### src/rtl/cam_capture_ctrl.sv
`default_nettype none
// +--------------------------------------------------------------------------+
// | Module      : cam_capture_ctrl                                           |
// | Description : Frame capture sequencer for a parallel camera port. It     |
// |               arms on a start request, skips any partial frame, holds    |
// |               the capture datapath in reset outside the active frame,    |
// |               counts pixel writes and grades each frame as good (pixel   |
// |               count == NPIX) or bad. Single-shot or continuous mode.     |
// | Options     : `define CAM_CTRL_WATCHDOG_EN adds a TMO-cycle watchdog on  |
// |               the ARM, SYNC and CAPT states.                             |
// | Revision    : 1.0 - initial release                                      |
// +--------------------------------------------------------------------------+
// | Ports                                                                    |
// |   CAM_pclk     in   1   pixel clock, all logic on its rising edge        |
// |   rst          in   1   asynchronous active-low reset                    |
// |   start        in   1   one-cycle capture request (accepted in IDLE)     |
// |   cont         in   1   sampled with start: 1 continuous, 0 single       |
// |   stop         in   1   end continuous capture after the current frame   |
// |   CAM_vsync    in   1   camera vertical sync, high between frames        |
// |   DP_RAM_regW  in   1   pixel write strobe from the capture datapath     |
// |   cap_rst      out  1   hold for the capture datapath, low only in CAPT  |
// |   busy         out  1   high whenever the sequencer is not idle          |
// |   frame_done   out  1   one-cycle pulse, good frame                      |
// |   frame_err    out  1   one-cycle pulse, bad frame or watchdog expiry    |
// |   frame_cnt    out  8   good-frame counter, wraps                        |
// |   px_cnt       out  PW  pixel writes in the current or last frame        |
// +--------------------------------------------------------------------------+

module cam_capture_ctrl #(
   parameter int NPIX = 19200,
   parameter int PW   = 15,
   parameter int TMO  = 1000000
) (
   input  logic          CAM_pclk,
   input  logic          rst,
   input  logic          start,
   input  logic          cont,
   input  logic          stop,
   input  logic          CAM_vsync,
   input  logic          DP_RAM_regW,
   output logic          cap_rst,
   output logic          busy,
   output logic          frame_done,
   output logic          frame_err,
   output logic [7:0]    frame_cnt,
   output logic [PW-1:0] px_cnt
);

   localparam logic [2:0] S_IDLE = 3'd0;
   localparam logic [2:0] S_ARM  = 3'd1;
   localparam logic [2:0] S_SYNC = 3'd2;
   localparam logic [2:0] S_CAPT = 3'd3;
   localparam logic [2:0] S_END  = 3'd4;

   localparam logic [PW-1:0] PX_MAX  = {PW{1'b1}};
   localparam logic [PW-1:0] PX_GOOD = PW'(NPIX);

   logic [2:0]    state;
   logic [2:0]    state_nxt;
   logic          mode_r;
   logic          stop_pend;
   logic          wd_hit;
   logic [PW-1:0] px_nxt;
   logic          going_end;
   logic          end_good;
   logic          end_bad;

   // ------------------------------------------------------------------------
   // Next-state logic. A watchdog expiry overrides every other transition.
   // ------------------------------------------------------------------------
   always_comb begin
      state_nxt = state;
      case (state)
         S_IDLE: if (start && !stop) state_nxt = S_ARM;
         // Waiting for vsync high means a frame already in flight is skipped.
         S_ARM:  if (stop)            state_nxt = S_IDLE;
                 else if (CAM_vsync)  state_nxt = S_SYNC;
         S_SYNC: if (stop)            state_nxt = S_IDLE;
                 else if (!CAM_vsync) state_nxt = S_CAPT;
         S_CAPT: if (CAM_vsync)       state_nxt = S_END;
         S_END:  if (mode_r && !stop_pend && !stop) state_nxt = S_ARM;
                 else                               state_nxt = S_IDLE;
         default:                     state_nxt = S_IDLE;
      endcase
      if (wd_hit) state_nxt = S_IDLE;
   end

   // ------------------------------------------------------------------------
   // Pixel counter: cleared as the frame opens, saturating while capturing.
   // ------------------------------------------------------------------------
   always_comb begin
      px_nxt = px_cnt;
      if (state == S_SYNC && state_nxt == S_CAPT) begin
         px_nxt = '0;
      end else if (state == S_CAPT && DP_RAM_regW && px_cnt != PX_MAX) begin
         px_nxt = px_cnt + PW'(1);
      end
   end

   // The frame is graded one cycle early so that the pulses are registered
   // and line up with the END state. A write on the closing vsync cycle
   // still counts towards the frame.
   assign going_end = (state == S_CAPT) && (state_nxt == S_END);
   assign end_good  = going_end && (px_nxt == PX_GOOD);
   assign end_bad   = (going_end && !end_good) || wd_hit;

`ifdef CAM_CTRL_WATCHDOG_EN
   // ------------------------------------------------------------------------
   // Watchdog: counts cycles spent in a waiting state, restarts on any state
   // change. Expiry is flagged on the cycle that would make the count TMO.
   // ------------------------------------------------------------------------
   localparam int WDW = $clog2(TMO + 1);
   localparam logic [WDW-1:0] WD_LAST = WDW'(TMO - 1);

   logic [WDW-1:0] wd_cnt;
   logic           wd_run;

   assign wd_run = (state == S_ARM) || (state == S_SYNC) || (state == S_CAPT);
   assign wd_hit = wd_run && (wd_cnt == WD_LAST);

   always_ff @(posedge CAM_pclk or negedge rst) begin
      if (!rst) begin
         wd_cnt <= '0;
      end else if (state_nxt != state) begin
         wd_cnt <= '0;
      end else if (wd_run) begin
         wd_cnt <= wd_cnt + WDW'(1);
      end
   end
`else
   assign wd_hit = 1'b0;
`endif

   // ------------------------------------------------------------------------
   // State and registered outputs
   // ------------------------------------------------------------------------
   always_ff @(posedge CAM_pclk or negedge rst) begin
      if (!rst) begin
         state      <= S_IDLE;
         cap_rst    <= 1'b1;
         busy       <= 1'b0;
         frame_done <= 1'b0;
         frame_err  <= 1'b0;
         frame_cnt  <= 8'd0;
         px_cnt     <= '0;
         mode_r     <= 1'b0;
         stop_pend  <= 1'b0;
      end else begin
         state      <= state_nxt;
         busy       <= (state_nxt != S_IDLE);
         cap_rst    <= (state_nxt != S_CAPT);
         frame_done <= end_good;
         frame_err  <= end_bad;
         px_cnt     <= px_nxt;
         if (end_good) begin
            frame_cnt <= frame_cnt + 8'd1;
         end
         if (state == S_IDLE && state_nxt == S_ARM) begin
            mode_r <= cont;
         end
         // Idle (including the cycle of entry) discards any pending stop.
         if (state_nxt == S_IDLE) begin
            stop_pend <= 1'b0;
         end else if (stop) begin
            stop_pend <= 1'b1;
         end
      end
   end

endmodule

`default_nettype wire

### config.mk
export PLATFORM = asap7
export DESIGN_NAME = cam_capture_ctrl
export DESIGN_NICKNAME = d
export VERILOG_FILES = /design/src/rtl/cam_capture_ctrl.sv
export SDC_FILE = /design/constraint.sdc
export NUM_CORES = 1
export LEC_CHECK = 0
export ABC_AREA = 1
export BUFFER_PORTS_ARGS = -buffer_cell BUFx2_ASAP7_75t_R
export CORE_MARGIN = 0.5
export CORE_UTILIZATION = 24
export CORNER = WC
export DETAILED_ROUTE_END_ITERATION = 10
export HOLD_SLACK_MARGIN = 15.0
export PLACE_DENSITY_LB_ADDON = 0.3
export REMOVE_ABC_BUFFERS = 1
export SKIP_LAST_GASP = 1
export SLEW_MARGIN = 15
export SYNTH_ARGS = -nofsm -noshare
export SYNTH_HDL_FRONTEND = slang
export SYNTH_SLANG_ARGS = --single-unit
### constraint.sdc
# times in ps, capacitances in fF
create_clock -name CAM_pclk -period 760 [get_ports CAM_pclk]
set_clock_uncertainty 15 [all_clocks]
set_input_delay 228 -clock CAM_pclk [delete_from_list [all_inputs] [get_ports CAM_pclk]]
set_output_delay 228 -clock CAM_pclk [all_outputs]
set_load 2 [all_outputs]
==> results of run 1 <==
kinds of logic after synthesis:
family | count (synthesis)
and+or+nand+nor | 139
other | 1
xor gates and xnor gates | 14
AOI/OAI and AO/OA | 47
DFF | 32
buffers and inverters | 61
registers in the layout (all words and copies together) (netlist names):
| register | cells |
|---|---|
| frame_done | 1 |
| stop_pend | 1 |
| cap_rst | 1 |
| mode_r | 1 |
| px_cnt | 15 |
| frame_err | 1 |
| frame_cnt | 8 |
| busy | 1 |
| state | 3 |
power groups by stage:
stage / clock network [mW] / registers [mW] / logic, mW
after global placement: 0 / 0.0497 / 0.0621
final: 0.0270 / 0.0489 / 0.0619
after CTS: 0.0279 / 0.0490 / 0.0626
after global routing: 0.0292 / 0.0496 / 0.0654
after detailed placement: 0 / 0.0498 / 0.0622
after floorplan: 0 / 0.0498 / 0.0478
layout by cell type, fill, tap and decap left out, drive strengths merged, types with 13 or more instances in the layout:
master and count:
NOR2 54, INV 52, BUF 47, NAND2 45, DFFASRHQN 32, TIEHI 32, AOI21 22, OAI21 17
XOR2 13, NOR3 13
worst max-delay path: stages, from the launching register on:
cell         delay [ps]
DFFASRHQNx1         119
NOR2x2               52
NAND2x2              37
NOR2x2               34
AOI21x1             106
BUFx2                85
OAI21x1              27
AOI21x1              28
NOR3x1               34
NAND3x2              50
NOR3x1               42
NOR2x2               18
how the worst max path moves through the flow:
stage | to | slack (ps) | depth (start not counted)
floorplan | frame_cnt[0] | 66 | 10
global placement | frame_cnt[7] | 38 | 10
detailed placement | frame_cnt[5] | 32 | 10
CTS | frame_cnt[5] | 72 | 11
global route | frame_cnt[7] | 48 | 11
finish | frame_cnt[5] | 75 | 11
layout make-up:
class / instances / area share (%)
Tie cell: 32 / 3.08
Tap cell: 92 / 5.91
Sequential cell: 32 / 26.7
Clock buffer: 7 / 1.73
Multi-Input combinational cell: 200 / 50.9
Inverter: 52 / 5.27
Timing Repair Buffer: 40 / 6.42
metrics by stage:
| step | hold slack [ps] | cell area [um2] | utilization [%] |
|---|---|---|---|
| after floorplan | 91.2 | 39.0 | - |
| after global placement | 95.2 | 44.6 | 28.4 |
| after detailed placement | 96.1 | 44.6 | 28.4 |
| after CTS | 96.1 | 45.4 | 28.9 |
| after global routing | 99.9 | 45.4 | 28.9 |
| final | 95.7 | 45.4 | 28.9 |
layer usage:
| metal | part of all wire, % | vias to the layer above | wire (um) | GRT usage, % |
|---|---|---|---|---|
| M1 | - | 1008 | - | - |
| M2 | 43 | 1367 | 310 | 11.0 |
| M3 | 51 | 79 | 366 | 9.91 |
| M4 | 3.7 | 22 | 27 | 1.10 |
| M5 | 2.5 | 0 | 18 | 1.50 |
| M6 | 0 | 0 | 0 | 0 |
| M7 | 0 | - | 0 | 0 |
==> summary.md, run 1 <==
| Metric | Value |
|---|---|
| GPL Wtd Cong | `0.553` |
| Hold Startpoint | `stop_pend` |
| Htree depth | `2` |
| Fin. Hold Viols | `0` |
| CTS Buffer Depth | `2` |
| CP arrival | `718 ps` |
| Final setup viols | `0` |
| Post_cts resized | `0` |
| CTS buffer count | `5` |
| Die area | `187 um2` |
| All-layer global routing usage | `4.85%` |
| Slew Limit Fails | `0` |
| Nature of the critical path endpoint | `register` |
| Die H | `13.7 um` |
| Internal power | `0.0772 mW` |
| Post-Syn Area | `38.7 um2` |
| Simple-gate share of the synthesized area | `39.7%` |
| Status | `finished clean` |
| I/O Buffers | `33` |
| DR vias | `2476` |
| Worst-Skew Late Latency | `78 ps` |
| Vias/cell | `5.44` |
| Post-DP HPWL | `603 um` |
| Adder-cell share of the synthesized area | `0%` |
| Total power | `0.138 mW` |
| Setup slack after layout | `75.4 ps` |
| Reg-to-reg startpoint | `px_cnt[0]` |
| Largest net degree at the start of global routing | `21` |
| Yosys warnings | `1` |
| Power per cell area | `3040 nW/um2` |
| Max cap viols | `0` |
| Clock power share | `19.6%` |
| Cell with the most instances after synthesis | `INVx1` |
| Fin Setup TNS | `0 ps` |
| Place WS | `31.6 ps` |
| Ys flop type | `DFFASRHQNx1` |
| Worst vdd ir | `0.671 mV` |
| Pre-antenna DRT Iters | `3` |
| Post-CTS Setup Bufs | `0` |
| Post-Syn Instances | `294` |
| Tmin final | `685 ps` |
| Register area share after synthesis | `31.4%` |
| Hold endpoint | `stop_pend` |
| Cell taking the most area after synthesis | `DFFASRHQNx1` |
| Nets@finish | `370` |
| RSZ-0062 raised after global routing | `no` |
| Grt total ovfl | `0` |
| Tightest Pin Transition | `214 ps` |
| Critical Path RT | `794 ps` |
| Starting Density | `24.6%` |
| Layout cell share with drive strength beyond 1 | `27.5%` |
| P_leak | `469 nW` |
| Hold Path Stages | `2` |
| Cts hold-fix bufs | `0` |
| Sw Share | `43.6%` |
| CTS tree | `built` |
| Clock root buffer master | `BUFx4` |
| Headroom to the max-slew limit | `33.3%` |
| Worst hold path type | `reg2reg` |
| Post-synthesis compound-gate area fraction | `14.2%` |
| Post-synthesis xor/xnor area fraction | `5.81%` |
| Final WL | `723 um` |
| Post-synth ARST share | `100%` |
| Synth area leaders | `DFFASRHQNx1 (31%), NOR2x1 (9.3%), NAND2x1 (8.8%)` |
| Post-synth top area share | `31.4%` |
| Post-Layout Cell Count | `455` |
| Area taken by multi-input logic gates | `23.1 um2` |
| Seq pwr share | `35.5%` |
| FP Rows | `46` |
| Crit path max fanout | `15` |
| Maximum clock frequency | `1.46 GHz` |
| Avg WL per Cell | `1.59 um` |
| Largest family of logic cells by synthesized area | `simple AND/OR/NAND/NOR gates` |
| Avg Cell Area, Syn | `0.132 um2` |
| Post-Place Cells | `448` |
| Chip width | `13.7 um` |
| Seq cells post-synth | `32` |
| Reg2Reg Depth | `11` |
| Part of the cycle the worst path needs | `90.1%` |
| Core Box Area | `157 um2` |
| # diodes | `0` |
| CTS sink cnt | `32` |
| Reg-to-Reg End | `frame_cnt[5]` |
| First-pass GRT wire length | `1.16 mm` |
| I/O pins | `34` |
| R2R Setup Slk | `75 ps` |
| Remaining DRCs | `0` |
| Worst Setup SP | `px_cnt[0]` |
| Final antenna-violating net count | `0` |
| Initial drt markers | `22` |
| Clock-pin slew on the worst setup and hold paths | `29 ps` |
| Fillers | `758` |
| Synth-to-Final Area Change | `17.4%` |
| Logic gate share of total power | `44.9%` |
| FF/Latch Area | `12.1 um2` |
| Worst setup path category | `reg2reg` |
| Top cells by count, synth | `INVx1 (46), NOR2x1 (41), NAND2x1 (39), DFFASRHQNx1 (32), AOI21x1 (22)` |
| Crit path launch type | `register` |
| Vias in the first global route | `2436` |
| Count of cell types in the netlist | `31` |
| P_sw | `0.0601 mW` |
(Power assumes the default switching activity.)
==> run 2, diff against run 1 <==
CORE_ASPECT_RATIO = 1.4   (was not set)
==> summary.md, run 2 (synthesis results as in run 1) <==
| Metric | Value |
|---|---|
| Commonest cells after routing, fill and taps aside | `INVx1 (46), NOR2x1 (41), NAND2x1 (39), BUFx2 (39)` |
| Worst setup path category | `reg2reg` |
| I/O pins | `34 (unchanged)` |
| Initial drt markers | `36 (+64%)` |
| Most flops, register | `px_cnt` |
| Avg WL per Cell | `1.58 um (-0.75%)` |
| Final WL | `746 um (+3.2%)` |
| DR vias | `2499 (+0.93%)` |
| Layout cell share with drive strength beyond 1 | `27.5% (unchanged)` |
| # diodes | `0 (unchanged)` |
| Fin Setup TNS | `0 ps (unchanged)` |
| Synth-to-Final Area Change | `18.9%` |
| CTS Buffer Depth | `2 (unchanged)` |
| Fin. Hold Viols | `0 (unchanged)` |
| CP arrival | `726 ps (+8 ps)` |
| CTS tree | `built` |
| Setup slack after layout | `92.1 ps (+16.7 ps)` |
| Biggest regs | `px_cnt x15, frame_cnt x8, state x3` |
| Power per cell area | `3040 nW/um2 (+0.22%)` |
| CTS sink cnt | `32 (unchanged)` |
| Most common cell after layout, fill and taps aside | `INVx1` |
| Part of the cycle the worst path needs | `87.9% (-2.2 points)` |
| Tmin final | `668 ps (-16.7 ps)` |
| Max cap viols | `0 (unchanged)` |
| Pre-antenna DRT Iters | `2 (-1)` |
| Core Box Area | `158 um2 (+0.66%)` |
| FF/Latch Area | `12.1 um2 (unchanged)` |
| Crit path max fanout | `13 (-2)` |
| Final core utilization | `29.1% (+0.19 points)` |
| Cts hold-fix bufs | `0 (unchanged)` |
| Critical Path RT | `818 ps (+24 ps)` |
| Worst-Skew Late Latency | `80 ps (+2 ps)` |
| Clock-pin slew on the worst setup and hold paths | `33 ps (+4 ps)` |
| Clock root buffer master | `BUFx4` |
| Chip width | `11.7 um (-14%)` |
| Grt total ovfl | `0 (unchanged)` |
| Maximum clock frequency | `1.50 GHz (+2.5%)` |
| Status | `finished clean` |
| Remaining DRCs | `0 (unchanged)` |
| Headroom to the max-slew limit | `29.9% (-3.4 points)` |
| Die H | `16.0 um (+17%)` |
| Htree depth | `2 (unchanged)` |
| Starting Density | `24.5% (-0.16 points)` |
| Die area | `188 um2 (+0.20%)` |
| Area taken by multi-input logic gates | `23.1 um2 (unchanged)` |
| RSZ-0062 raised after global routing | `no` |
| Worst hold path type | `reg2reg` |
| Largest net degree at the start of global routing | `33 (+57%)` |
| Final setup viols | `0 (unchanged)` |
| Crit path launch type | `register` |
| Vias/cell | `5.28 (-2.9%)` |
| Nature of the critical path endpoint | `register` |
| GPL Wtd Cong | `0.521 (-5.7%)` |
| CTS buffer count | `5 (unchanged)` |
| All-layer global routing usage | `5.17% (+0.32 points)` |
| Vias in the first global route | `2504 (+2.8%)` |
| Place WS | `48.9 ps (+17.3 ps)` |
| Post-DP HPWL | `626 um (+3.8%)` |
| Fillers | `767 (+1.2%)` |
| P_leak | `474 nW (+0.92%)` |
| Worst vdd ir | `0.914 mV (+36%)` |
| Post-CTS Setup Bufs | `0 (unchanged)` |
| Nets@finish | `369 (-0.27%)` |
| Max reg flops | `15 (unchanged)` |
| Tightest Pin Transition | `224 ps (+10.8 ps)` |
| I/O Buffers | `33 (unchanged)` |
| FP Rows | `55 (+20%)` |
| First-pass GRT wire length | `1.21 mm (+4.5%)` |
| Final antenna-violating net count | `0 (unchanged)` |
| Post_cts resized | `0 (unchanged)` |
| Slew Limit Fails | `0 (unchanged)` |
run 2: report_power, final:
group          total (mW)  internal (mW)  switching (mW)
Clock              0.0290         0.0150          0.0140
Sequential         0.0490         0.0386          0.0103
Combinational      0.0619         0.0241          0.0374
Total               0.140         0.0777          0.0617
run 2: layer usage:
metal  routed length (um)  vias to the layer above  track usage, %
M1                      -                     1007               -
M2                    276                     1400            10.4
M3                    422                       63            11.6
M4                     24                       29            1.12
M5                     23                        0            1.80
M6                      0                        0               0
M7                      0                        -               0
run 2: cell type report:
class	instances	area share (%)
clock inverters	1	0.159
flip-flops and latches	32	26.4
clock buffers	7	1.71
well taps	110	6.98
multi-input cells	200	50.2
inverters	52	5.20
repair buffers	39	6.34
tie cells	32	3.04
run 2: through the flow:
step | cell area [um2] | instances | total power, mW | hold WS, ps
finish | 46.0 | 473 | 0.140 | 93.5
global route | 46.0 | 473 | 0.146 | 97.1
CTS | 46.0 | 473 | 0.142 | 94.1
detailed placement | 45.1 | 465 | 0.112 | 94.3
global placement | 45.1 | 465 | 0.112 | 93.4
floorplan | 39.0 | 316 | 0.0975 | 91.2
run 2: path summary, 6_finish.rpt:
path / from / endpoint / slack [ps] / cells after the start
worst max-delay path: px_cnt[0] / frame_cnt[3] / 92 / 12
worst min-delay path: stop_pend / stop_pend / 94 / 2
worst max register to register: px_cnt[0] / frame_cnt[3] / 92 / 12
worst min register to register: stop_pend / stop_pend / 94 / 2
max in group asynchronous: rst / cap_rst / 463 / 1
min in group asynchronous: rst / busy / 172 / 1
run 2: worst max-delay path: stages, from the launching register on:
cell,delay [ps]
DFFASRHQNx1,122
NOR2x2,54
NAND2x2,37
NOR2x2,35
AOI21x1,98
BUFx6f,66
NOR2x1,22
OAI21x1,35
NAND3x1,34
NOR2x2,53
INVx4,31
NOR3x1,32
NOR2x2,19
